--- src/rtl/foobar_event_fifo.sv ---
// Timestamped event FIFO: FOO/BAR pulses qualified by en are stamped and queued
// first-word-fall-through. Events arriving while full are dropped and counted.
module foobar_event_fifo #(
  parameter int DEPTH = 8,
  parameter int TS_W  = 8
) (
  input  logic                     clk,
  input  logic                     rst_n,
  input  logic                     clr,
  input  logic                     en,
  input  logic                     foo,
  input  logic                     bar,
  output logic                     out_valid,
  input  logic                     out_ready,
  output logic [1:0]               out_code,
  output logic [TS_W-1:0]          out_ts,
  output logic [$clog2(DEPTH):0]   level,
  output logic                     overflow,
  output logic [7:0]               drop_count
);

  localparam int AW = $clog2(DEPTH);
  localparam logic [AW:0] FULL_LEVEL = (AW+1)'(DEPTH);

  logic [AW-1:0]   wr_ptr;
  logic [AW-1:0]   rd_ptr;
  logic [TS_W-1:0] ts;
  logic [1:0]      code_mem [DEPTH];
  logic [TS_W-1:0] ts_mem   [DEPTH];

  logic evt;
  logic full;
  logic push;
  logic pop;
  logic drop;

  always_comb begin
    evt  = en & (foo | bar);
    full = (level == FULL_LEVEL);
    pop  = out_valid & out_ready;
    push = evt & (~full | pop);
    drop = evt & full & ~pop;
  end

  assign out_valid = (level != '0);
  // Outputs are forced to zero when empty so the unreset storage never leaks out.
  assign out_code  = out_valid ? code_mem[rd_ptr] : 2'b00;
  assign out_ts    = out_valid ? ts_mem[rd_ptr]   : '0;

  // NOTE: storage has no reset; validity is tracked by level, so clearing the
  // array would only cost reset fan-out.
  always_ff @(posedge clk) begin
    if (push && !clr) begin
      code_mem[wr_ptr] <= {bar, foo};
      ts_mem[wr_ptr]   <= ts;
    end
  end

  // NOTE: sequential state uses non-blocking assignments so every register
  // samples pre-edge values regardless of statement order.
  always_ff @(posedge clk or negedge rst_n) begin
    if (!rst_n) begin
      ts         <= '0;
      wr_ptr     <= '0;
      rd_ptr     <= '0;
      level      <= '0;
      overflow   <= 1'b0;
      drop_count <= 8'd0;
    end else if (clr) begin
      ts         <= '0;
      wr_ptr     <= '0;
      rd_ptr     <= '0;
      level      <= '0;
      overflow   <= 1'b0;
      drop_count <= 8'd0;
    end else begin
      if (en)   ts     <= ts + TS_W'(1);
      if (push) wr_ptr <= wr_ptr + AW'(1);
      if (pop)  rd_ptr <= rd_ptr + AW'(1);
      if (push && !pop)      level <= level + (AW+1)'(1);
      else if (pop && !push) level <= level - (AW+1)'(1);
      if (drop) begin
        overflow <= 1'b1;
        if (drop_count != 8'd255) drop_count <= drop_count + 8'd1;
      end
    end
  end

endmodule

--- config.mk ---
export PLATFORM = asap7
export DESIGN_NAME = foobar_event_fifo
export DESIGN_NICKNAME = d
export VERILOG_FILES = /design/src/rtl/foobar_event_fifo.sv
export SDC_FILE = /design/constraint.sdc
export NUM_CORES = 1
export LEC_CHECK = 0
export BUFFER_PORTS_ARGS = -buffer_cell BUFx3_ASAP7_75t_R
export CAP_MARGIN = 20
export CORE_AREA = 3 3 19.7 19.9
export CORNER = WC
export DETAILED_ROUTE_END_ITERATION = 16
export DIE_AREA = 0 0 22.7 22.9
export PLACE_DENSITY = 0.52
export SKIP_LAST_GASP = 1
export SLEW_MARGIN = 30
export SYNTH_ARGS = -nofsm -noshare
export SYNTH_HDL_FRONTEND = slang
export SYNTH_SLANG_ARGS = --single-unit
export TNS_END_PERCENT = 1
--- constraint.sdc ---
# times in ps, capacitances in fF
create_clock -name clk -period 450 [get_ports clk]
set_input_delay 45 -clock clk [delete_from_list [all_inputs] [get_ports clk]]
set_output_delay 45 -clock clk [all_outputs]
set_load 1 [all_outputs]
; ---- After elaboration in Yosys (flattened, before gate mapping)
; Memory sizes are Yosys's and may differ from the RTL's.
; Index checks and enable logic that the tools add are counted.
[classes]
add_sub_neg = 6
mul = 0
div = 0
magnitude_cmp = 0
eq_ne = 2
shift = 0
muxes = 18
n_bitwise = 9
n_reduce_logical = 14
[op_table]
columns = operator, n
row1 = two-way mux 8 bit, 6
row2 = "adder 8 x 1 -> 8 bit, second input constant", 2
row3 = two-way mux 3 bit, 4
row4 = two-way mux 4 bit, 3
row5 = nonzero test 2 bit, 5
row6 = "!= test 8 bit, second input constant", 1
row7 = "adder 3 x 1 -> 3 bit, second input constant", 2
row8 = AND 1 bit, 5
row9 = "adder 4 x 1 -> 4 bit, second input constant", 1
row10 = "== test 4 bit, second input constant", 1
row11 = two-way mux 1 bit, 4
row12 = nonzero test 4 bit, 1
row13 = "subtractor 4 x 1 -> 4 bit, second input constant", 1
row14 = logical AND 1 bit, 3
row15 = logical NOT 1 bit, 3
row16 = nonzero test 3 bit, 1
row17 = two-way mux 2 bit, 1
row18 = inverter 1 bit, 2
row19 = bitwise OR 1 bit, 2
row20 = AND reduction 2 bit, 1
[word_totals]
reg_bits = 27
latchBits = 0
ram_bits = 80
mem_bits_ro = 0
inputBits = 7
output_inout_bits = 24
word_cells = 57
mem_count = 2
[mem_list]
columns = memory, words, width, read_ports, rd_clocked_by_memory_dff, wr, line
row1 = ts_mem, 8, 8, 1, 0, 1, 29  ; logic [TS_W-1:0] ts_mem [DEPTH];
row2 = code_mem, 8, 2, 1, 0, 1, 28  ; logic [1:0] code_mem [DEPTH];

; ---- Depth between registers and ports, before layout
; Gate-level depths: netlist of run 1.
[logic_depth]
depth_word = 9
ltp_mapped = 7
ltp_nobuf = 6

; ---- Worst setup path after synthesis of run 1
; No wires, ideal clock.
[synth_path]
path_kind = register to register
startpoint = register level[0]
endpoint = register level[2]
setup_ps = 14.4
t_arrival_ps = 475.0
required_ps = 435.6
slack_ps = -39.4
stages_incl_launch_ff = 8
path_buffers = 1
synth_period_minus_slack_ps = 489.4
cell_sequence = DFFASRHQNx1 -> BUFx2 -> AND4x1 -> OA221x2 -> FAx1 -> OR4x1 -> OAI21x1 -> OR5x1
[synth_via]
elab_chain_len = 7
elab_cells_between_ends = 16
classes_between = add/sub (2) / eq/ne (1) / mux (3) / bitwise (4) / reduce/logical (6)
[synth_lines]
columns = item, line
row1 = "start, declared", 17  ; output logic [$clog2(DEPTH):0] level,
row2 = "start signal, assigned", 80  ; if (push && !pop) level <= level + (AW+1)'(1);
row3 = "start signal, assigned", 81  ; else if (pop && !push) level <= level - (AW+1)'(1);
row4 = nonzero test 4 bit / == test 4 bit (equally long branches), "45, 39"
row5 = AND 1 bit / inverter 1 bit (equally long branches), "40, 41"
row6 = bitwise OR 1 bit, 41  ; push = evt & (~full | pop);
row7 = AND 1 bit, 41
row8 = logical AND 1 bit / logical NOT 1 bit (equally long branches), "80, 81"
row9 = two-way mux 4 bit / logical AND 1 bit (equally long branches), "80, 81"
row10 = two-way mux 4 bit / nonzero test 3 bit (equally long branches), --
; Parallel ways exist; a longest one is shown, timed or not. The select of a mux whose other input is x is not followed.
; A chain may end at the register's enable or synchronous reset.

; ---- Worst setup path after layout of run 1
[layout_path]
startpoint = register rd_ptr[0]
endpoint = output port out_ts[0]
[layout_via]
elab_chain_len = 2
[layout_lines]
columns = item, line
row1 = "start, declared", 26  ; logic [AW-1:0] rd_ptr;
row2 = "start signal, assigned", 79  ; if (pop) rd_ptr <= rd_ptr + AW'(1);
row3 = memory (8 x 8 bit), --
row4 = two-way mux 8 bit, 48  ; assign out_ts = out_valid ? ts_mem[rd_ptr] : '0;
row5 = "end, declared", 16  ; output logic [TS_W-1:0] out_ts,
; No other way between the ends.

==> results of run 1 <==
## cell families after synthesis
| logic type | count (synthesis) | synth area share |
|---|---|---|
| buf+inv | 125 | 0.102 |
| fa+ha+maj | 1 | 0.00249 |
| simple gates | 235 | 0.265 |
| other cells | 1 | 0.000533 |
| flops | 107 | 0.409 |
| xor+xnor | 5 | 0.00978 |
| compound gates | 150 | 0.211 |
## layout make-up
class                           count  area [sq um]  share of cell area
Clock inverter                      6         0.991              0.0109
Timing Repair Buffer               82          7.32              0.0805
Inverter                           75          3.32              0.0365
Sequential cell                   107          33.6               0.369
Tie cell                           27          1.18              0.0130
Multi-Input combinational cell    391          40.0               0.440
Clock buffer                       10         0.991              0.0109
Tap cell                          122          3.56              0.0391
## synthesized netlist by cell type, types with 2 or more instances
library cell | count | area share
OR5x1_ASAP7_75t_R | 6 | 0.0085
XOR2x2_ASAP7_75t_R | 2 | 0.0039
BUFx2_ASAP7_75t_R | 35 | 0.031
AND4x1_ASAP7_75t_R | 6 | 0.0075
NOR2x1_ASAP7_75t_R | 6 | 0.0064
AND3x2_ASAP7_75t_R | 3 | 0.0037
OR3x1_ASAP7_75t_R | 33 | 0.035
DFFHQNx1_ASAP7_75t_R | 80 | 0.28
AO21x1_ASAP7_75t_R | 7 | 0.0075
NAND2x2_ASAP7_75t_R | 8 | 0.014
DFFASRHQNx1_ASAP7_75t_R | 27 | 0.12
OR2x2_ASAP7_75t_R | 5 | 0.0053
AND3x1_ASAP7_75t_R | 100 | 0.11
OR4x1_ASAP7_75t_R | 7 | 0.0087
INVx1_ASAP7_75t_R | 75 | 0.040
AO21x2_ASAP7_75t_R | 16 | 0.020
AND2x2_ASAP7_75t_R | 6 | 0.0064
NAND2x1_ASAP7_75t_R | 50 | 0.053
BUFx3_ASAP7_75t_R | 2 | 0.0021
OA21x2_ASAP7_75t_R | 9 | 0.011
OA211x2_ASAP7_75t_R | 44 | 0.063
BUFx12f_ASAP7_75t_R | 4 | 0.013
AND5x1_ASAP7_75t_R | 4 | 0.0057
XNOR2x2_ASAP7_75t_R | 3 | 0.0059
AOI21x1_ASAP7_75t_R | 64 | 0.091
OAI21x1_ASAP7_75t_R | 6 | 0.0085
BUFx6f_ASAP7_75t_R | 9 | 0.016
## through the flow
stage	std cells	TNS [ps]	cell area, sq um
floorplan	650	-13.3	83.2
global placement	791	0	87.3
detailed placement	791	0	87.3
CTS	820	-526	91.0
global route	820	-697	91.0
finish	820	-499	91.0
## power by group through the flow
| stage | Clock (W) | Combinational [W] | Sequential (W) |
|---|---|---|---|
| finish | 0.000117 | 0.000250 | 0.000282 |
| global placement | 0 | 0.000232 | 0.000291 |
| CTS | 0.000119 | 0.000252 | 0.000282 |
| detailed placement | 0 | 0.000233 | 0.000291 |
| global route | 0.000125 | 0.000264 | 0.000285 |
| floorplan | 0 | 0.000181 | 0.000288 |
## repair_timing
item / 4_1_cts / 5_1_grt
hold buffers: 7 / 0
hold endpoints to repair: 37 / 0
gates cloned: 4 / 0
gates resized for setup: 22 / 0
setup buffers: 2 / 0
setup endpoints to repair: 11 / 12
## per-layer routing
layer  track usage  part of all wire  up-vias
M6               0                 0        0
M4          0.0202              0.11       21
M1               -                 -     2250
M7               0                 0        -
M3          0.0835              0.47      290
M5         0.00589             0.010        0
M2           0.103              0.41     3309
## worst paths after layout
check	end	slack [ps]
worst min register to register	ts_mem[7][0]	77
min in group asynchronous	overflow	11
max in group asynchronous	ts[5]	385
worst min-delay path	wr_ptr[1]	7
worst max-delay path	out_ts[0]	-52
worst max register to register	level[2]	9
## tightest hold or removal path, cell delays in order
cell	delay, ps
BUFx2_ASAP7_75t_R	19
BUFx3_ASAP7_75t_R	33
NOR2x1_ASAP7_75t_R	20
OA21x2_ASAP7_75t_R	24
## sequential cells by signal, summed over array words and instances (netlist names)
name        cells
drop_count      8
level           4
overflow        1
ts              8
ts_mem         64
rd_ptr          3
code_mem       16
wr_ptr          3
==> run summary, run 1 <==
Setup repair after global routing could not meet its margin everywhere. The mapped netlist covers 82.0 sq um. The worst slack at placement was 11.5 ps.

In this design, the largest share of critical-path delay is due to buffers and inverters. Clock skew on the completed layout was measured at 9.76 ps. The logs give 204 um for the M4 layer wire length in the routed design and 0 for the number of slew-limit violations in the final report.

Of all nets on the critical path, the largest fanout is 21. For the number of max-cap violations, the log shows 0. Together, buffers and inverters on the worst path number 3.

For this design the total switching power over the nets is 0.000228 W. The post-route fraction of the period consumed by the critical path came out at 1.12. Register bit count reported by yosys: 107. The critical path starts at rd_ptr[0]. TritonCTS created 9 clock buffers. After layout, the minimum clock period comes to 502 ps. For the worst-skew pair, the clock arrives at the later sink with an insertion delay of 103 ps. The combinational share of power is 0.385. The net count of the finished layout is 701. For the pin with the worst max-slew slack, the measured transition is 190 ps.

The last weighted congestion value of the routability-driven placer came out at 0.528. Traced cell by cell, the critical path runs through BUFx6f > BUFx6f > OA211x2 > OR3x1 > AND3x1 > BUFx3. The run gives 0.409 as the sequential-to-total area share from yosys stat.

The async set-or-reset flop fraction in the synthesized netlist is 0.252, and the achievable frequency is 1.99 GHz. The cell depth of the worst hold path came out at 4. The final routed wire length divided by cell count was 2.32 um. The highest cell delay on the worst timing path is 101 ps, and the DRC violation count after routing is 0. The area growth from synthesis to layout is 10.9%.

The quantity of I/O buffers inserted on ports works out to 30. Detailed placement finished with a half-perimeter wire length of 1310 um. The run finished, with violations left. Most common library cell in the layout ignoring fill and taps: AND3x1_ASAP7_75t_R.

The number of buffers on the longest clock path is 2. Counting every sink on the clock net gives 107. The wire length reported by the detailed router is 1900 um.

The worst setup path is captured at an output port. The first global-routing pass estimated 2930 um of wire. In this run the critical register-to-register path is launched from level[0].

The tools report the root buffer cell as BUFx4_ASAP7_75t_R. The required arrival time at the worst endpoint is 405 ps, and the average cell area after synthesis is 0.131 sq um. Worst max-slew margin expressed relative to the limit: 0.408. Critical path launch point type: a flip-flop. The share of final-layout standard cells stronger than drive strength 1 came out at 0.288. The worst min-delay path category is input port to flip-flop. The worst endpoint data arrival time was 457 ps. Measured along the x axis, the die boundary spans 22.7 um. The total chip power came out at 0.000649 W. The floorplan die area is 520 sq um, and the CTS H-tree depth is 3. Setup violations remaining at the end of the flow were counted as 11. Cell internal power was estimated by the tool at 0.000420 W. 31 I/O pins were placed. The library cells used most frequently in the layout, excluding fill and tap cells, are AND3x1_ASAP7_75t_R (100), DFFHQNx1_ASAP7_75t_R (80), INVx1_ASAP7_75t_R (73).

In this run the remaining antenna-violating nets after routing total 0. The pre-antenna-repair detailed-routing pass consisted of 3 iterations. After global routing the overflow that remains totals 0. The tools report the number of warnings printed during yosys synthesis as 1. The number of cells on the critical path works out to 6. The most common cell type on the critical path is BUFx6f_ASAP7_75t_R. The worst hold path begins at clr. Final-report hold violation count: 0. The netlist uses 34 different library cells.

The fraction of power spent switching nets is 0.352. The run gives 0.299 as the effective utilization at floorplan. IR analysis of the VDD net gives a maximum drop of 3800 uV. In this run the vertical extent of the chip is 22.9 um. The run gives 0.0438 as the overall track demand over capacity in global routing. Synthesis produced 624 cells. The number of vias per cell after detailed routing is 7.16.

The final core area utilization came out at 0.332. Fill cells in the final layout number 1,307. The via count of the first global-routing pass is 5,351, and the worst-case reg-to-reg path depth is 5. The worst setup path is of the flip-flop to output port kind. The tools report the starting DRC count in detailed routing as 157.

The run gives 0.435 as the sequential share of power. Among all stages on the critical path, the largest delay is contributed by DFFASRHQNx1_ASAP7_75t_R. The power share of the clock group was 0.180; the power per cell area was 7140 mW/mm^2. After detailed routing, the M3 layer carries 895 um of wire.

The tools report the setup slack of the critical path after layout as -51.9 ps. 0 antenna diodes ended up in the layout. The logs give 274 sq um for the area of the core region and 1060 nW for the leakage component of the power. The top flip-flop cell by instance count after synthesis was DFFHQNx1_ASAP7_75t_R. TritonCTS built the clock tree.

The detailed router put a total of 783 um of wire on M2. The worst hold slack across all endpoints is 6.66 ps, and the number of placement rows is 61. Clock-pin slew was measured on the worst setup and hold paths at 53 ps. Entering global routing, the biggest net connects 28 pins. The checks that failed: negative setup slack.

The routed layout has 5,870 vias.
(Power assumes the default switching activity.)
==> inputs of run 2 (changes only) <==
- ABC_AREA: default -> 1
- CORE_AREA: 3 3 19.7 19.9 -> 3 3 19.5 19.7
- DIE_AREA: 0 0 22.7 22.9 -> 0 0 22.5 22.7
==> run summary, run 2 <==
The netlist uses 29 different library cells. Each instance of the synthesized netlist takes up on average 0.135 sq um. The flip-flop count of the largest register, all copies and words added came out at 64. The run gives 3 as the CTS H-tree depth.

Across the routed clock network, the largest skew measured is 8.86 ps. For the overall track demand over capacity in global routing, the log shows 0.0433. In this run the tool buffered the top-level ports with 30 buffer cells. The worst-case IR drop observed on VDD is 3350 uV. The power per cell area is 7270 mW/mm^2.

The internal power of the cells totals 0.000435 W. Summed over all cells, the static leakage comes to 1060 nW. For the effective utilization at floorplan, the log shows 0.301. The run gives 0.191 as the power share of the clock group. For the worst max-slew margin expressed relative to the limit, the log shows 0.397. The largest single stage delay on the critical path is 126 ps. The top register by number of flip-flops is ts_mem. The fraction of power spent switching nets works out to 0.342. The largest registers in the layout are ts_mem: 64 flops, code_mem: 16 flops.

The floorplan step defined a die boundary enclosing 511 sq um. Row generation in the floorplan step produced 60 rows. The sequential share of power was 0.418; the global-route wire length before repair was 2820 um. The top cell types in the final layout, fill and taps aside, are OAI21x1_ASAP7_75t_R (85), DFFHQNx1_ASAP7_75t_R (80), AO21x1_ASAP7_75t_R (79). The sequential-to-total area share from yosys stat is 0.417.

For the number of primary I/O pins, the log shows 31. TritonCTS built the clock tree. After detailed placement, the design holds a cell count of 781. The post-route fraction of the period consumed by the critical path works out to 1.11. Detailed routing placed a total of 905 um of wire on M3. The final reports fail on negative setup slack. The cell with the most instances after synthesis is OAI21x1_ASAP7_75t_R.

The overall via count from detail_route is 5,492, and the count of nets left with antenna violations after detail routing is 0. The wire-length estimate of the detail-placed layout is 1360 um. The tools report the final-report hold violation count as 0. After technology mapping, the gate count stands at 597. The M4 layer wire length in the routed design came out at 171 um. The run gives 726 um as the wire length on M2. The number of buffers on the longest clock path came out at 2. The tool flagged a number of max-cap violations equal to 0.

In this run the cell area measured after placement is 87.7 sq um. After global routing the overflow that remains totals 0. For the pin with the worst max-slew slack, the measured transition is 193 ps.

The share of final-layout standard cells stronger than drive strength 1 works out to 0.211. Horizontal extent of the die: 22.5 um. The most common library cell in the layout ignoring fill and taps was OAI21x1_ASAP7_75t_R. The final layout contains routed wiring with a total length of 1820 um.

Floorplan die height: 22.7 um. For the number of iterations in the first detailed-routing pass, the log shows 4. The clock network latency to the later pin of the worst-skew pair was 99 ps. Area share of the largest cell type after synthesis: 0.290.

The commonest cells after synthesis are OAI21x1_ASAP7_75t_R (85), DFFHQNx1_ASAP7_75t_R (80), AO21x1_ASAP7_75t_R (79). STA classifies the critical path startpoint as a flip-flop. By instance count, the cell type seen most on the critical path is BUFx3_ASAP7_75t_R. Traced cell by cell, the critical path runs through BUFx3 > BUFx4f > OR3x1 > AND3x1 > AOI221x1 > BUFx3. TritonCTS created 9 clock buffers. The min-delay analysis places its worst path in the category input port to flip-flop.

Across all hold checks on the routed design, the worst slack comes to 5.90 ps. The root buffer cell was BUFx4_ASAP7_75t_R. Number of warnings printed during yosys synthesis: 1. Timing would allow up to 2.00 GHz.

The number of vias per cell after detailed routing is 6.76. 0 antenna diodes ended up in the layout. The worst setup path is of the flip-flop to output port kind. DFFHQNx1_ASAP7_75t_R takes more of the synthesized area than any other cell.

The flow ran to the end, but the final reports show violations. The setup slack of the critical path after layout was -48.8 ps. Along the worst path, the maximum fanout reaches 10. Reported net switching power: 0.000227 W. Via count of the first global-routing pass: 5,130.

DRC violation count after routing: 0. The top flip-flop cell by instance count after synthesis was DFFHQNx1_ASAP7_75t_R. The slowest stage of the critical path is the DFFASRHQNx1_ASAP7_75t_R cell. For this run, the post-layout net count is 696.

The number of standard cells in the final layout excluding fillers is 813. The floorplan step defined a core boundary enclosing 267 sq um. Starting DRC count in detailed routing: 79.

At the end of routability-driven placement, the weighted congestion stood at 0.532. At the worst endpoint, the required time is 405 ps. The clock-pin slew on the worst setup and hold paths came out at 45 ps. The run gives 29 as the pin count of the biggest net entering global routing. The sort of element at the end of the critical path is an output port. The minimum clock period was 499 ps.

The synthesized design contains 107 register bits. Setup violations remaining at the end of the flow were counted as 87. The synthesis-to-layout area growth was 13.4%; the async set-or-reset flop fraction in the synthesized netlist was 0.252.

The tree built by TritonCTS fans out to 107 sinks. STA puts the critical path data arrival time at 454 ps. In this run the cell area of the synthesized design comes to 80.4 sq um. Summing internal, switching and leakage power gives 0.000663 W. After routing the design area is 91.2 sq um. Dividing the detail-routed wire length by the instance count gives 2.24 um.

The tools report the combinational share of power as 0.391. Setup repair after global routing could not meet its margin everywhere. The number of slew-limit violations in the final report came out at 0. Sorting the synthesized cells by area gives the leading types as DFFHQNx1_ASAP7_75t_R (29%), DFFASRHQNx1_ASAP7_75t_R (13%), OAI21x1_ASAP7_75t_R (12%).
run 2: cell types whose count changed after synthesis, sizes merged, moves of 8 or more:
cell,delta
NOR2,+33
AOI21,-35
AOI221,+14
OAI21,+79
OA211,-43
AND3,-82
INV,-10
AO21,+56
OR3,-16
AND2,+8
run 2: worst paths after layout:
| kind | startpoint | endpoint | slack (ps) | depth (start not counted) |
|---|---|---|---|---|
| max | rd_ptr[1] | out_ts[1] | -49 | 6 |
| min | clr | rd_ptr[0] | 6 | 4 |
| max reg2reg | level[0] | code_mem[1][0] | -34 | 9 |
| min reg2reg | ts_mem[3][2] | ts_mem[3][2] | 76 | 1 |
| max in group asynchronous | rst_n | wr_ptr[2] | 382 | 3 |
| min in group asynchronous | rst_n | level[1] | 15 | 3 |
run 2: worst max-delay path, delay by kind of cell, from the launching register on:
family,cells,cell delay [ps]
flip-flops,1,126
buffers and inverters,3,119
AO/OA/AOI/OAI,1,30
AND/OR/NAND/NOR,2,78
run 2: final cells by class:
| class | count | area [sq um] |
|---|---|---|
| clock inverters | 1 | 0.0729 |
| clock buffers | 15 | 1.76 |
| tie cells | 27 | 1.18 |
| well taps | 120 | 3.50 |
| repair buffers | 99 | 8.41 |
| multi-input cells | 379 | 39.8 |
| flip-flops and latches | 107 | 33.6 |
| inverters | 65 | 2.89 |
| fillers | 1244 | 176 |
run 2: power by group through the flow:
stage	sequential (W)	combinational (W)	clock (W)
2_1_floorplan	0.000286	0.000175	0
3_3_place_gp	0.000286	0.000245	0
3_5_place_dp	0.000287	0.000247	0
4_1_cts	0.000277	0.000263	0.000130
5_1_grt	0.000279	0.000276	0.000135
6_report	0.000277	0.000259	0.000127
run 2: metal layers:
layer / share of wire / global-route usage / vias to the layer above
M6: 0 / 0 / 0
M7: 0 / 0 / -
M2: 0.40 / 0.0979 / 3088
M3: 0.50 / 0.0884 / 240
M5: 0.0088 / 0.00459 / 0
M4: 0.094 / 0.0182 / 24
M1: - / - / 2140
run 2: what timing repair did:
item / in CTS / in global routing
hold buffers: 4 / 0
endpoints found under the hold margin: 34 / 0
setup buffers: 12 / 0
endpoints found under the setup margin: 65 / 91
gates resized for setup: 18 / 0
run 2: through the flow:
stage	worst slack (ps)	utilization	TNS [ps]
2_1_floorplan	-34.4	-	-39.0
3_3_place_gp	5.92	0.329	0
3_5_place_dp	-0.635	0.329	-1.14
4_1_cts	-56.2	0.342	-2224
5_1_grt	-70.7	0.342	-3616
6_report	-48.8	0.342	-2138
run 2: logic make-up (layout without fill, tap and decap cells):
kind of cell / count (synthesis) / in the layout / share of synthesized area
XOR/XNOR: 2 / 2 / 0.00399
buffers and inverters: 110 / 180 / 0.0901
AND/OR/NAND/NOR: 160 / 160 / 0.186
other: 1 / 27 / 0.000544
flip-flops: 107 / 107 / 0.417
adder cells (fa/ha/maj): 1 / 1 / 0.00254
AO/OA/AOI/OAI: 216 / 216 / 0.300
==> inputs of run 3 (changes only) <==
- BUFFER_PORTS_ARGS: -buffer_cell BUFx3_ASAP7_75t_R -> -buffer_cell BUFx4_ASAP7_75t_R
- GPL_ROUTABILITY_DRIVEN: default -> 0
==> run summary, run 3 (synthesis gave the netlist of run 2 again) <==
Dividing the detail-routed via count by the number of cells gives 6.74. For this run the aggregate overflow at the end of global routing stands at 0. The synthesis-to-layout area growth works out to 13.7%.

For the floorplan die area, the log shows 511 sq um. In this run the critical register-to-register path is launched from level[2]. The termination of the worst setup path is out_code[1]. The register with the most flip-flops in the layout has 64 of them. In this design, the stage delay of the slowest critical-path cell is 103 ps. The logs give 0 for the final-report hold violation count and 0.0166 for the M4 track demand over resource in global routing. The M3 routed wirelength was 883 um; the final routed wire length divided by cell count was 2.25 um. Derived from the worst setup path, the maximum achievable clock frequency is 1.97 GHz.

For the worst clock skew, the log shows 8.26 ps. After detailed placement, the design holds a cell count of 780. The critical path is of the flip-flop to output port type. The logs give 5,067 for the via count of the first global-routing pass and 1820 um for the wire length reported by the detailed router. The horizontal extent of the die is 22.5 um.

The highest-delay cell along the critical path is DFFASRHQNx1_ASAP7_75t_R. The die is 22.7 um tall. For flop-to-flop paths, the worst setup slack is -34 ps. Max-cap violations in this run came to 0. The total area inside the core boundary comes to 267 sq um. Measured in cells, the most critical reg-to-reg path has a length of 7. In the final routing, the length of wire on M2 measures 743 um.

The tools report the M4 layer wire length in the routed design as 167 um. The final reports fail on negative setup slack. The worst path needs 507 ps of the cycle, external delays included.

The overall via count from detail_route is 5,430. The most common cell type on the critical path was BUFx2_ASAP7_75t_R. The post-route fraction of the period consumed by the critical path is 1.13.

Summed over all cells, the static leakage comes to 1060 nW. The clock network latency to the later pin of the worst-skew pair came out at 100 ps. The worst hold path begins at clr. Leaving out fill and tap cells, the most frequent cell in the layout is OAI21x1_ASAP7_75t_R. The sort of element at the end of the critical path is an output port. Entering global routing, the biggest net connects 29 pins.

For this design, the sink count on the clock tree is 107. In this run the remaining antenna-violating nets after routing total 0. The overall track demand over capacity in global routing was 0.0436. The effective utilization at floorplan came out at 0.301.

Overall power consumption after layout is estimated at 0.000662 W. The M2 routing resource usage after global routing was 0.0996; the DRC violation count after routing was 0. Counting along the longest clock path gives a buffer depth of 2. The tools report the worst endpoint data arrival time as 462 ps. The run gives 9 as the TritonCTS buffer count. After clock tree synthesis, the clock-pin slew on the worst setup and hold paths is 49 ps. The setup-violating endpoint count in the final report was 84; the starting DRC count in detailed routing was 111. The run gives 0 as the number of slew-limit violations in the final report.

The tightest min-delay check is of the input port to flip-flop type. In this run the critical register-to-register path is captured at ts_mem[0][4]. The global-route track usage on M3 was 0.0877; the global-route wire length before repair was 2830 um. The final-stage net count came out at 689.

For the pin with the worst max-slew slack, the measured transition is 189 ps. The tools report the worst setup path startpoint as level[2]. The run gives 0.409 as the worst max-slew margin expressed relative to the limit. The logs give -2090 ps for the final setup TNS and 88.0 sq um for the post-detailed-placement cell area.

TritonCTS built the clock tree. Dividing total power by cell area gives a power density of 7240 mW/mm^2. The worst-case IR drop observed on VDD is 2880 uV. After global routing, the most crowded layer is M2. The largest registers in the layout are ts_mem: 64 flops, code_mem: 16 flops. The number of primary I/O pins is 31, and the share of final-layout standard cells stronger than drive strength 1 is 0.203. The tools report the critical path launch point type as a flip-flop. ts_mem holds more flip-flops than any other register.

The setup slack of the critical path after layout is -56.7 ps. For the worst setup path, the data required time is 405 ps. After floorplanning, the core was divided into 60 placement rows. The tools report the number of standard cells in the final layout excluding fillers as 806. The flow ran to the end, but the final reports show violations. Traced cell by cell, the critical path runs through AND2x2 > NAND2x2 > BUFx2 > INVx1 > BUFx2 > AOI221x1 > BUFx4. 0 antenna diodes ended up in the layout. Setup repair after global routing could not meet its margin everywhere. The number of iterations in the first detailed-routing pass is 4.

The tools report the HPWL after detailed placement as 1360 um. In this run the tool buffered the top-level ports with 30 buffer cells. Of all nets on the critical path, the largest fanout is 4. The root buffer cell was BUFx4_ASAP7_75t_R.

In this run the number of H-tree levels came out at 3. The top cell types in the final layout, fill and taps aside, are OAI21x1_ASAP7_75t_R (85), DFFHQNx1_ASAP7_75t_R (80), AO21x1_ASAP7_75t_R (79). For the post-route cell area, the log shows 91.4 sq um.
run 3: cell types whose count changed in the layout (fill, tap and decap cells not counted), sizes merged:
cell     change
CKINVDC      +2
INV          +2
BUF         -11
run 3: worst min path at each step:
stage,end,slack (ps),cells past startpoint
after floorplan,drop_count[0],17,0
after global placement,level[2],73,1
after detailed placement,level[1],73,1
after CTS,rd_ptr[2],5,4
after global routing,rd_ptr[0],3,4
final,rd_ptr[0],9,4
run 3: through the flow:
step | setup WS (ps) | hold slack (ps) | util
after floorplan | -34.4 | 16.8 | -
after global placement | 4.61 | 73.4 | 0.330
after detailed placement | 3.74 | 73.1 | 0.330
after CTS | -62.2 | 4.83 | 0.342
after global routing | -77.5 | 3.12 | 0.343
final | -56.7 | 8.65 | 0.343
run 3: timing repair:
action / CTS / global route
pin swaps: 5 / 5
setup buffers: 5 / 1
endpoints found under the hold margin: 32 / 0
gates cloned: 0 / 0
gates resized for setup: 13 / 5
endpoints found under the setup margin: 20 / 83
hold buffers: 4 / 0
run 3: cell type report:
class                   count  area (sq um)
fillers                  1261           175
multi-input cells         379          39.8
flip-flops and latches    107          33.6
repair buffers             92          8.35
well taps                 120          3.50
inverters                  65          2.89
clock buffers              11          1.24
tie cells                  27          1.18
clock inverters             5         0.904
run 3: layer usage:
layer  part of all wire  vias to the layer above
M1                    -                     2126
M3                 0.49                      229
M2                 0.41                     3055
M5                0.013                        0
M7                    0                        -
M6                    0                        0
M4                0.092                       20
run 3: worst max-delay path: cells and delay by family (launching register included):
kind            cells  cell delay [ps]
compound gates      1               28
buf+inv             4              168
flops               1              103
simple gates        2               60
run 3: where the power goes:
| part | internal, W | switching (W) | total (W) |
|---|---|---|---|
| combinational | 0.000128 | 0.000132 | 0.000261 |
| sequential | 0.000254 | 0.0000222 | 0.000277 |
| clock | 0.0000450 | 0.0000791 | 0.000124 |
